<file path="config.mk">
export PLATFORM = asap7
export DESIGN_NAME = spi_cmd_packer
export DESIGN_NICKNAME = d
export VERILOG_FILES = /design/src/rtl/spi_cmd_packer.sv
export SDC_FILE = /design/constraint.sdc
export NUM_CORES = 1
export LEC_CHECK = 0
export ABC_CLOCK_PERIOD_IN_PS = 460
export BUFFER_PORTS_ARGS = -buffer_cell BUFx4_ASAP7_75t_R
export CORE_MARGIN = 1.5
export CORE_UTILIZATION = 26
export CORNER = TC
export CTS_CLUSTER_DIAMETER = 40
export DETAILED_ROUTE_END_ITERATION = 16
export PLACE_DENSITY = 0.53
export SLEW_MARGIN = 20
export SYNTH_ARGS = -nofsm -noshare
export SYNTH_HDL_FRONTEND = slang
export SYNTH_SLANG_ARGS = --single-unit
</file>
<file path="constraint.sdc">
# times in ps, capacitances in fF
create_clock -name wr_clk -period 460 [get_ports wr_clk]
set_clock_uncertainty 5 [all_clocks]
set_input_delay 92 -clock wr_clk [delete_from_list [all_inputs] [get_ports wr_clk]]
set_output_delay 92 -clock wr_clk [all_outputs]
set_load 3 [all_outputs]
</file>
<file path="src/rtl/spi_cmd_packer.sv">
`default_nettype none
// ------------------------------------------------------------------------
// spi_cmd_packer: frames SPI bytes into WIDTH-bit command words for the FIFO.
// Optional stats counters via SPI_CMD_PACKER_STATS_EN.      Rev 1.0
// ------------------------------------------------------------------------
module spi_cmd_packer #(
  parameter  int WIDTH  = 72,
  localparam int NBYTES = WIDTH / 8
) (
  input  logic             wr_clk,
  input  logic             wr_rst_n,
  input  logic             byte_valid,
  input  logic [7:0]       byte_data,
  input  logic             frame_end,
  output logic             fifo_wr_en,
  output logic [WIDTH-1:0] fifo_wr_data,
  input  logic             fifo_full,
  input  logic             fifo_almost_full,
  output logic             busy,
  output logic             err_short,
  output logic             err_long,
  output logic             err_drop,
`ifdef SPI_CMD_PACKER_STATS_EN
  output logic [15:0]      cmd_count,
  output logic [15:0]      drop_count,
  output logic [15:0]      err_count,
`endif
  input  logic             err_clr
);

  localparam int              CNT_W    = $clog2(NBYTES + 1);
  localparam logic [CNT_W-1:0] CNT_FULL = CNT_W'(NBYTES);

  localparam logic [1:0] S_IDLE    = 2'd0;
  localparam logic [1:0] S_COLLECT = 2'd1;
  localparam logic [1:0] S_DONE    = 2'd2;
  localparam logic [1:0] S_DISCARD = 2'd3;

  logic [1:0]       state_q, state_d;
  logic [CNT_W-1:0] cnt_q, cnt_d;
  logic [WIDTH-1:0] shift_q, shift_d;
  logic [WIDTH-1:0] data_q;
  logic             pending_q;
  logic             busy_q;
  logic             err_short_q, err_long_q, err_drop_q;
  logic             commit, short_ev, long_ev, drop_ev;

  // The byte is applied first; frame_end then sees the post-byte state.
  always_comb begin
    state_d  = state_q;
    cnt_d    = cnt_q;
    shift_d  = shift_q;
    commit   = 1'b0;
    short_ev = 1'b0;
    long_ev  = 1'b0;
    case (state_q)
      S_IDLE: begin
        if (byte_valid) begin
          shift_d = WIDTH'(byte_data);
          cnt_d   = CNT_W'(1);
          state_d = S_COLLECT;
        end
      end
      S_COLLECT: begin
        if (byte_valid) begin
          shift_d = (shift_q << 8) | WIDTH'(byte_data);
          cnt_d   = cnt_q + CNT_W'(1);
        end
      end
      S_DONE: begin
        if (byte_valid) begin
          long_ev = 1'b1;
          state_d = S_DISCARD;
        end
      end
      default: ;
    endcase
    if (state_d == S_COLLECT && cnt_d == CNT_FULL) begin
      commit  = 1'b1;
      state_d = S_DONE;
    end
    if (frame_end) begin
      short_ev = (state_d == S_COLLECT);
      state_d  = S_IDLE;
      cnt_d    = '0;
    end
  end

  assign fifo_wr_en = pending_q & ~fifo_full;
  assign drop_ev    = commit & pending_q & ~fifo_wr_en;

  always_ff @(posedge wr_clk or negedge wr_rst_n) begin
    if (!wr_rst_n) begin
      state_q     <= S_IDLE;
      cnt_q       <= '0;
      shift_q     <= '0;
      data_q      <= '0;
      pending_q   <= 1'b0;
      busy_q      <= 1'b0;
      err_short_q <= 1'b0;
      err_long_q  <= 1'b0;
      err_drop_q  <= 1'b0;
    end else begin
      state_q <= state_d;
      cnt_q   <= cnt_d;
      shift_q <= shift_d;
      // A commit that lands on a push cycle overwrites the outgoing word.
      if (commit && !drop_ev) begin
        data_q    <= shift_d;
        pending_q <= 1'b1;
      end else if (fifo_wr_en) begin
        pending_q <= 1'b0;
      end
      busy_q      <= fifo_almost_full | pending_q | (state_q != S_IDLE);
      err_short_q <= short_ev | (err_short_q & ~err_clr);
      err_long_q  <= long_ev  | (err_long_q  & ~err_clr);
      err_drop_q  <= drop_ev  | (err_drop_q  & ~err_clr);
    end
  end

  assign fifo_wr_data = data_q;
  assign busy         = busy_q;
  assign err_short    = err_short_q;
  assign err_long     = err_long_q;
  assign err_drop     = err_drop_q;

`ifdef SPI_CMD_PACKER_STATS_EN
  logic [15:0] cmd_cnt_q, drop_cnt_q, err_cnt_q;

  always_ff @(posedge wr_clk or negedge wr_rst_n) begin
    if (!wr_rst_n) begin
      cmd_cnt_q  <= '0;
      drop_cnt_q <= '0;
      err_cnt_q  <= '0;
    end else if (err_clr) begin
      cmd_cnt_q  <= '0;
      drop_cnt_q <= '0;
      err_cnt_q  <= '0;
    end else begin
      if (fifo_wr_en && cmd_cnt_q != 16'hFFFF)
        cmd_cnt_q <= cmd_cnt_q + 16'd1;
      if (drop_ev && drop_cnt_q != 16'hFFFF)
        drop_cnt_q <= drop_cnt_q + 16'd1;
      if ((short_ev || long_ev) && err_cnt_q != 16'hFFFF)
        err_cnt_q <= err_cnt_q + 16'd1;
    end
  end

  assign cmd_count  = cmd_cnt_q;
  assign drop_count = drop_cnt_q;
  assign err_count  = err_cnt_q;
`endif

endmodule
`default_nettype wire

</file>
==> results of run 1 <==
-- critical path, delay by kind of cell, from the launching register on --
family	cells	cell delay (ps)
DFF	1	73
and+or+nand+nor	3	140
AOI/OAI and AO/OA	2	51
buffers and inverters	1	48
-- cells in the final DEF, fill, tap and decap left out, drive strengths merged, types with 2 or more instances in the layout --
| cell type | n |
|---|---|
| NOR2 | 3 |
| AO21 | 73 |
| CKINVDC | 5 |
| OAI21 | 65 |
| OR3 | 66 |
| AND3 | 9 |
| AOI211 | 2 |
| AO32 | 3 |
| TIEHI | 155 |
| OA21 | 78 |
| NAND2 | 12 |
| OR2 | 2 |
| DFFASRHQN | 155 |
| INV | 97 |
| BUF | 117 |
-- area by class of cell --
| class | instances | area share [%] |
|---|---|---|
| clock buffers | 17 | 2.77 |
| repair buffers | 100 | 8.57 |
| clock inverters | 15 | 2.18 |
| well taps | 142 | 3.40 |
| inverters | 87 | 3.13 |
| flip-flops and latches | 155 | 48.3 |
| tie cells | 155 | 5.57 |
| multi-input cells | 321 | 26.1 |
-- worst paths after layout --
kind / depth (start not counted) / startpoint / end / slack (ps)
setup / recovery: 6 / cnt_q[0] / fifo_wr_data[6] / 78
hold / removal: 1 / wr_rst_n / fifo_wr_data[2] / 18
setup reg to reg: 6 / cnt_q[0] / fifo_wr_data[6] / 78
hold reg to reg: 1 / shift_q[71] / shift_q[71] / 49
max in group asynchronous: 2 / wr_rst_n / fifo_wr_data[45] / 313
min in group wr_clk: 2 / frame_end / cnt_q[3] / 18
-- logic make-up (layout without fill, tap and decap cells) --
logic type,Yosys count,in the layout,synth area share [%]
AOI/OAI and AO/OA,224,224,23.5
DFF,155,155,59.8
buffers and inverters,135,219,7.75
and+or+nand+nor,97,97,8.84
other,1,155,0.0446
-- Yosys cell counts (all sizes together) --
cell,count
DFFASRHQN,155
OR2,2
AOI221,1
OR5,1
AOI211,2
NAND2,12
AO32,3
OR4,1
AND2,1
AND4,1
BUF,48
AO21,73
OR3,66
INV,87
NOR3,1
OA21,78
TIEHI,1
OA22,1
AOI21,1
NOR2,3
AND3,9
OAI21,65
-- per-layer routing --
layer	part of all wire, %	wire [microns]	global-route usage, %	vias up
M1	-	-	-	2324
M2	43	920	12.7	3688
M3	48	1030	9.96	270
M4	6.8	145	1.94	52
M5	2.2	47	1.22	0
M6	0	0	0	0
M7	0	0	0	-
-- report_power, final --
| part | switching (W) | total [W] | internal (W) |
|---|---|---|---|
| Clock | 0.000183 | 0.000357 | 0.000173 |
| Sequential | 0.0000133 | 0.000346 | 0.000332 |
| Combinational | 0.000106 | 0.000205 | 0.0000996 |
| Total | 0.000302 | 0.000907 | 0.000605 |
-- flip-flops by register name, summed over array words and instances, names as in the netlist --
register,flops
busy,1
cnt_q,4
err_drop,1
err_long,1
err_short,1
fifo_wr_data,72
pending_q,1
shift_q,72
state_q,2
-- through the flow --
step	hold slack (ps)	instance area, sq um	setup slack [ps]	util [%]	power, W
after global routing	12.5	122	64.9	32.7	0.000940
after global placement	49.4	116	83.7	31.1	0.000561
after floorplan	47.8	105	110	-	0.000486
final	17.8	122	77.6	32.7	0.000907
after detailed placement	49.5	116	81.8	31.1	0.000562
after CTS	17.0	122	104	32.7	0.000917
==> results.sh, run 1 <==
export IMPL_yosysUniqueCellTypes=25
export IMPL_rsz0062_at_grt="false"
export IMPL_hold_path_class="input port to asynchronous set/reset pin"
export IMPL_finalWirelength_mm=2.15
export IMPL_worstPathMaxFanout=77
export IMPL_grt_pass1_wl_mm=3.37
export IMPL_core_area_sq_um=372
export IMPL_path_cells="OR2x2 -> OR5x1 -> AOI221x1 -> BUFx6f -> AND3x1 -> AO21x1"
export IMPL_worstPathArrival_ps=442
export IMPL_yosys_area_top_type="DFFASRHQNx1"
export IMPL_cp_end_kind="flop"
export IMPL_ir_drop_v=0.00223
export IMPL_layout_nets=852
export IMPL_cts_tree="built"
export IMPL_fmax_mhz=2620
export IMPL_relSlewSlack_pct=19.7
export IMPL_start_kind="flop"
export IMPL_yosysSeqAreaShare_pct=59.8
export IMPL_grt_max_degree=84
export IMPL_finalSetupViolCount=0
export IMPL_die_y_microns=22.4
export IMPL_clkSlewWorstSetupHoldPaths_ps=18
export IMPL_syn_inst=612
export IMPL_instances_no_fill=992
export IMPL_remaining_drc_errors=0
export IMPL_grt_pass1_vias=5865
export IMPL_ys_seq_elements=155
export IMPL_io_buffers=91
export IMPL_initial_core_util_pct=26.4
export IMPL_crit_type="flop to flop"
export IMPL_synth_avg_cell_area_sq_um=0.160
export IMPL_maxCapViolCount=0
export IMPL_cts_buffers=17
export IMPL_layout_drive_gt1_share_pct=25.3
export IMPL_cts_resized_gates=0
export IMPL_antenna_cells=0
export IMPL_htreeDepth=4
export IMPL_power_density_mw_per_mm2=7460
export IMPL_fill_cells=1761
export IMPL_cp_required_ps=520
export IMPL_clk_latency_ps=87
export IMPL_hpwl_mm=1.34
export IMPL_antenna_left=0
export IMPL_synthTopCellsByArea="DFFASRHQNx1, OA21x2, OAI21x1"
export IMPL_vias=6334
export IMPL_grt_usage_pct=5.26
export IMPL_worstMarginPinSlew_ps=257
export IMPL_dieWidth_microns=22.4
export IMPL_avgViaCountPerCell=6.39
export IMPL_syn_area_sq_um=98.2
export IMPL_overflow=0
export IMPL_ys_warn_count=1
export IMPL_regArea_sq_um=58.8
export IMPL_area_delta_synth_final_pct=24.0
export IMPL_wl_per_cell_microns=2.17
export IMPL_p_leak_nw=79.1
export IMPL_placedCellCount=960
export IMPL_drt_iter0_markers=114
export IMPL_holdBufCountCts=0
export IMPL_clockBufferDepth=2
export IMPL_cts_sinks=155
export IMPL_cts_root_buf="BUFx4"
export IMPL_max_stage_delay_ps=73
export IMPL_slowest_stage="DFFASRHQNx1"
export IMPL_globalplace_congestion=0.523
export IMPL_period_share_pct=83.1
export IMPL_outcome="finished, final reports clean"
export IMPL_rows=71
export IMPL_die_area_sq_um=503
export IMPL_slew_violations=0
export IMPL_multiInputGateArea_sq_um=31.8
export IMPL_finalHoldViolations=0
export IMPL_first_pass_iters=4
export IMPL_fin_crit_ps=382
export IMPL_pin_count=92
export IMPL_cts_setup_buffers=0
export IMPL_synth_top_cell_area_share_pct=59.8
export IMPL_tns_ps=0
Note: power is estimated with default switching activity, not from simulation.
==> run 2: changes to the inputs <==
ABC_AREA = 1   (was unset)
ABC_CLOCK_PERIOD_IN_PS = 400   (was 460)
clock period = 400 ps   (was 460 ps; I/O delays follow)
==> run 2 against run 1 <==
  * Combinational power shrank 69%
  * Global-route usage down 0.27 points
  * Hold slack worse by 4.9 ps
  * Core utilization shrank 2.6 points
  * Routed wire length is 19% higher
  * Clock power up 47%
  * Die area increased by 27%
  * First-iteration DRC count grew 39%
  * Register-to-register slack worse by 45 ps
  * Worst setup slack lost 45 ps
  * Maximum frequency rose by 4.1%
  * Flip-flop and latch count is the same
  * Critical path type unchanged
  * Critical endpoint is now fifo_wr_data[24]
  * Largest power group unchanged
==> results.sh, run 2 <==
export IMPL_synth_top_cell_area_share_pct=45.4
export IMPL_synth_compound_area_share_pct=14.8
export IMPL_die_y_microns=25.3
export IMPL_ir_drop_v=0.00246
export IMPL_synthXorXnorAreaFrac_pct=0
export IMPL_placed_area_sq_um=142
export IMPL_cp_required_ps=452
export IMPL_fmax_mhz=2720
export IMPL_cts_buffers=17
export IMPL_synth_common_cells="INVx1, DFFASRHQNx1, BUFx2"
export IMPL_yosysUniqueCellTypes=28
export IMPL_avgViaCountPerCell=6.31
export IMPL_ys_seq_elements=155
export IMPL_synth_main_ff_cell="DFFASRHQNx1"
export IMPL_worstMarginPinSlew_ps=185
export IMPL_yosysSeqAreaShare_pct=45.4
export IMPL_rows=82
export IMPL_initial_core_util_pct=26.2
export IMPL_fin_area_sq_um=149
export IMPL_first_pass_iters=4
export IMPL_worstPathMaxFanout=33
export IMPL_core_area_sq_um=494
export IMPL_yosys_area_top_type="DFFASRHQNx1"
export IMPL_maxCapViolCount=0
export IMPL_overflow=0
export IMPL_dieWidth_microns=25.3
export IMPL_fin_crit_ps=367
export IMPL_io_buffers=91
export IMPL_worstPathArrival_ps=420
export IMPL_ys_warn_count=1
export IMPL_period_share_pct=91.8
export IMPL_cts_root_buf="BUFx8"
export IMPL_p_leak_nw=116
export IMPL_layout_nets=978
export IMPL_antenna_cells=0
export IMPL_pin_count=92
export IMPL_power_density_mw_per_mm2=5770
export IMPL_syn_area_sq_um=129
export IMPL_grt_pass1_vias=6646
export IMPL_cts_sinks=155
export IMPL_finalWirelength_mm=2.55
export IMPL_antenna_left=0
export IMPL_final_cell_mix="INVx1, DFFASRHQNx1, TIEHIx1, BUFx4, OAI21x1"
export IMPL_clkSlewWorstSetupHoldPaths_ps=13
export IMPL_grt_usage_pct=4.99
export IMPL_layout_drive_gt1_share_pct=29.0
export IMPL_outcome="finished, final reports clean"
export IMPL_htreeDepth=4
export IMPL_synth_simple_area_share_pct=24.3
export IMPL_async_flop_share_pct=100
export IMPL_clk_latency_ps=79
export IMPL_fin_util_pct=30.2
export IMPL_crit_type="flop to flop"
export IMPL_vias=7158
export IMPL_wl_per_cell_microns=2.25
export IMPL_relSlewSlack_pct=42.1
export IMPL_grt_pass1_wl_mm=3.97
export IMPL_globalplace_congestion=0.550
export IMPL_hpwl_mm=1.86
export IMPL_start_kind="flop"
export IMPL_synth_avg_cell_area_sq_um=0.162
export IMPL_hold_path_class="input port to asynchronous set/reset pin"
export IMPL_remaining_drc_errors=0
export IMPL_tns_ps=0
export IMPL_syn_inst=797
export IMPL_drt_iter0_markers=158
export IMPL_clockBufferDepth=2
export IMPL_finalSetupViolCount=0
export IMPL_synth_comb_area_leader="simple AND/OR/NAND/NOR gates"
export IMPL_cts_tree="built"
export IMPL_synthTopCellsByArea="DFFASRHQNx1, NAND3x2, NAND2x2"
export IMPL_rsz0062_at_grt="false"
export IMPL_cts_setup_buffers=0
export IMPL_synth_most_common_cell="INVx1"
export IMPL_cp_end_kind="flop"
export IMPL_final_common_cell="INVx1"
export IMPL_area_delta_synth_final_pct=15.1
export IMPL_slew_violations=0
export IMPL_grt_max_degree=81
export IMPL_synthAdderAreaFrac_pct=0
export IMPL_finalHoldViolations=0
export IMPL_die_area_sq_um=641
export IMPL_fill_cells=2180
==> run 2: critical path, cell delays in order, from the launching register on <==
cell,delay [ps]
DFFASRHQNx1,87
BUFx3,41
INVx1,31
OAI21x1,21
NAND2x1,19
NOR2x1,19
NAND2x2,22
BUFx6f,39
OAI21x1,24
NAND2x2,19
==> run 2: report_power, final <==
part / internal, W / switching, W
Clock: 0.000338 / 0.000187
Sequential: 0.000269 / 0.00000342
Combinational: 0.0000155 / 0.0000471
Total: 0.000622 / 0.000238
==> run 2: worst paths after layout <==
check                      startpoint  slack, ps  cells past startpoint                to
min reg2reg                  err_drop         58                      1          err_drop
min                          wr_rst_n         13                      2  fifo_wr_data[21]
min in group wr_clk           err_clr         16                      2         err_short
max in group asynchronous    wr_rst_n        262                      3  fifo_wr_data[62]
max reg2reg                state_q[1]         33                      9  fifo_wr_data[24]
max                        state_q[1]         33                      9  fifo_wr_data[24]
==> run 2: repair_timing <==
action | 4_1_cts | 5_1_grt
resized for setup | 0 | 0
hold endpoints to repair | 22 | 0
hold buffers | 1 | 0
==> run 2: metrics by stage <==
step / cells / hold slack (ps) / setup WS [ps] / total power (W)
after floorplan: 951 / 50.4 / 83.0 / 0.000328
after global placement: 1107 / 57.7 / 27.7 / 0.000340
after detailed placement: 1107 / 56.9 / 26.6 / 0.000340
after CTS: 1135 / 11.9 / 37.8 / 0.000868
after global routing: 1135 / 11.8 / 18.9 / 0.000887
final: 1135 / 12.9 / 32.7 / 0.000860
==> run 2: metal layers <==
layer	wire length, microns	share of wire, %	track usage (%)	up-vias
M7	0	0	0	-
M6	0	0	0	0
M5	99	3.9	1.63	0
M4	200	7.8	2.04	64
M3	1270	50	9.72	298
M2	982	38	11.1	4179
M1	-	-	-	2617
==> run 2: layout make-up <==
cell class / count / area [sq um] / area share (%)
clock inverters: 1 / 0.0875 / 0.0587
tie cells: 155 / 6.78 / 4.55
multi-input cells: 345 / 50.7 / 34.0
flip-flops and latches: 155 / 58.8 / 39.4
inverters: 163 / 7.28 / 4.88
clock buffers: 26 / 6.53 / 4.38
well taps: 164 / 4.78 / 3.21
repair buffers: 126 / 14.2 / 9.50
==> run 2: cell families (layout without fill, tap and decap cells) <==
logic type | after synthesis | count (layout)
other cells | 1 | 155
simple gates | 179 | 179
compound gates | 166 | 166
buf+inv | 296 | 316
flops | 155 | 155
==> run 3: changes to the inputs <==
CORE_UTILIZATION = 55   (was 26)
PLACE_DENSITY = 0.85   (was 0.53)
==> run 3 against run 2 <==
  * Global-route usage up 2.9 points
  * Flip-flop and latch count unchanged
  * Via count about the same
  * First-iteration DRC count up 96%
  * Combinational power down 2%
  * Power down 14%
  * Clock-buffer cell count down 5
  * Sequential share of layout area up 1.3 points
  * Cell area down 3.2%
  * Register-to-register slack about the same
  * Critical path depth unchanged
  * Critical endpoint is now fifo_wr_data[33]
  * Cell count down 5.2%
  * Largest power group unchanged
==> results.sh, run 3 (synthesized netlist as in run 2, its figures left out) <==
export IMPL_globalplace_congestion=0.562
export IMPL_wl_per_cell_microns=1.98
export IMPL_maxCapViolCount=0
export IMPL_antenna_cells=0
export IMPL_globalRoute_busiestLayer="M2"
export IMPL_grtUsagem2_pct=17.5
export IMPL_remaining_drc_errors=0
export IMPL_worstPathArrival_ps=438
export IMPL_io_buffers=91
export IMPL_core_area_sq_um=231
export IMPL_pin_count=92
export IMPL_worstMarginPinSlew_ps=216
export IMPL_cp_end_kind="flop"
export IMPL_grt_pass1_vias=6729
export IMPL_use_m4_pct=2.26
export IMPL_htreeDepth=4
export IMPL_first_pass_iters=4
export IMPL_finalWirelength_mm=2.13
export IMPL_final_cell_mix="INVx1, DFFASRHQNx1, TIEHIx1, BUFx4, OAI21x1"
export IMPL_finalHoldViolations=0
export IMPL_crit_type="flop to flop"
export IMPL_die_area_sq_um=336
export IMPL_fill_cells=1031
export IMPL_use_m3_pct=16.8
export IMPL_clk_latency_ps=85
export IMPL_p_leak_nw=108
export IMPL_clkSlewWorstSetupHoldPaths_ps=16
export IMPL_fin_crit_ps=368
export IMPL_layout_drive_gt1_share_pct=28.5
export IMPL_tns_ps=0
export IMPL_cts_tree="built"
export IMPL_cts_resized_gates=0
export IMPL_ir_drop_v=0.00235
export IMPL_rows=56
export IMPL_period_share_pct=91.9
export IMPL_clockBufferDepth=2
export IMPL_relSlewSlack_pct=32.5
export IMPL_grt_pass1_wl_mm=3.51
export IMPL_hold_path_class="input port to flop"
export IMPL_start_kind="flop"
export IMPL_power_density_mw_per_mm2=5120
export IMPL_initial_core_util_pct=56.0
export IMPL_grt_usage_pct=7.94
export IMPL_drt_iter0_markers=310
export IMPL_fin_util_pct=62.5
export IMPL_dieWidth_microns=18.3
export IMPL_finalSetupViolCount=0
export IMPL_final_common_cell="INVx1"
export IMPL_avgViaCountPerCell=6.65
export IMPL_fmax_mhz=2720
export IMPL_vias=7153
export IMPL_holdBufCountCts=0
export IMPL_cts_root_buf="BUFx4"
export IMPL_grt_max_degree=58
export IMPL_die_y_microns=18.3
export IMPL_antenna_left=0
export IMPL_area_delta_synth_final_pct=11.5
export IMPL_cts_buffers=17
export IMPL_rsz0062_at_grt="false"
export IMPL_cp_required_ps=471
export IMPL_hpwl_mm=1.54
export IMPL_cts_sinks=155
export IMPL_cts_setup_buffers=0
export IMPL_outcome="finished, final reports clean"
export IMPL_slew_violations=0
export IMPL_layout_nets=966
export IMPL_worstPathMaxFanout=26
export IMPL_overflow=0
## run 3: cell count changes in the layout (fill, tap and decap cells not counted), sizes merged
cell     delta
BUF        -17
INV         +9
CKINVDC     +1
## run 3: critical path, stage by stage (launching register included)
cell	delay, ps
DFFASRHQNx1	78
NAND2x2	26
BUFx3	41
OAI21x1	22
NOR2x1	15
NAND2x1	21
NOR2x2	21
BUFx24	34
NAND3x2	41
NAND2x2	11
## run 3: worst paths after layout
check	from	end	slack [ps]	cells after the start
max reg2reg	state_q[1]	fifo_wr_data[33]	32	9
max	state_q[1]	fifo_wr_data[33]	32	9
min in group asynchronous	wr_rst_n	fifo_wr_data[67]	9	1
max in group asynchronous	wr_rst_n	shift_q[5]	261	2
min reg2reg	err_drop	err_drop	54	1
min	err_clr	err_short	8	2
## run 3: area by class of cell
| class | instances | area, sq um | area share, % |
|---|---|---|---|
| inverter | 163 | 7.28 | 5.04 |
| tie | 155 | 6.78 | 4.70 |
| multi-input combinational | 345 | 50.7 | 35.1 |
| sequential | 155 | 58.8 | 40.7 |
| tap | 112 | 3.27 | 2.26 |
| clock inverter | 11 | 1.24 | 0.858 |
| timing repair buffer | 114 | 12.3 | 8.55 |
| clock buffer | 21 | 3.99 | 2.77 |
## run 3: per-stage QoR
step	setup slack [ps]	instances	area (sq um)	hold WS, ps	total power [W]
floorplan	83.0	951	136	50.4	0.000328
global placement	28.9	1044	139	52.9	0.000338
detailed placement	26.7	1044	139	53.5	0.000338
CTS	58.2	1076	144	5.83	0.000740
global route	31.7	1076	144	3.03	0.000761
finish	32.5	1076	144	8.21	0.000739
## run 3: per-layer routing
layer / share of wire, % / routed length (microns)
M2: 32 / 692
M7: 0 / 0
M6: 0 / 0
M4: 10 / 220
M3: 54 / 1160
M5: 2.9 / 62
## run 3: report_power, final
group,internal (W),switching [W]
registers,0.000267,0.00000340
logic,0.0000149,0.0000466
clock network,0.000219,0.000188
total,0.000501,0.000238
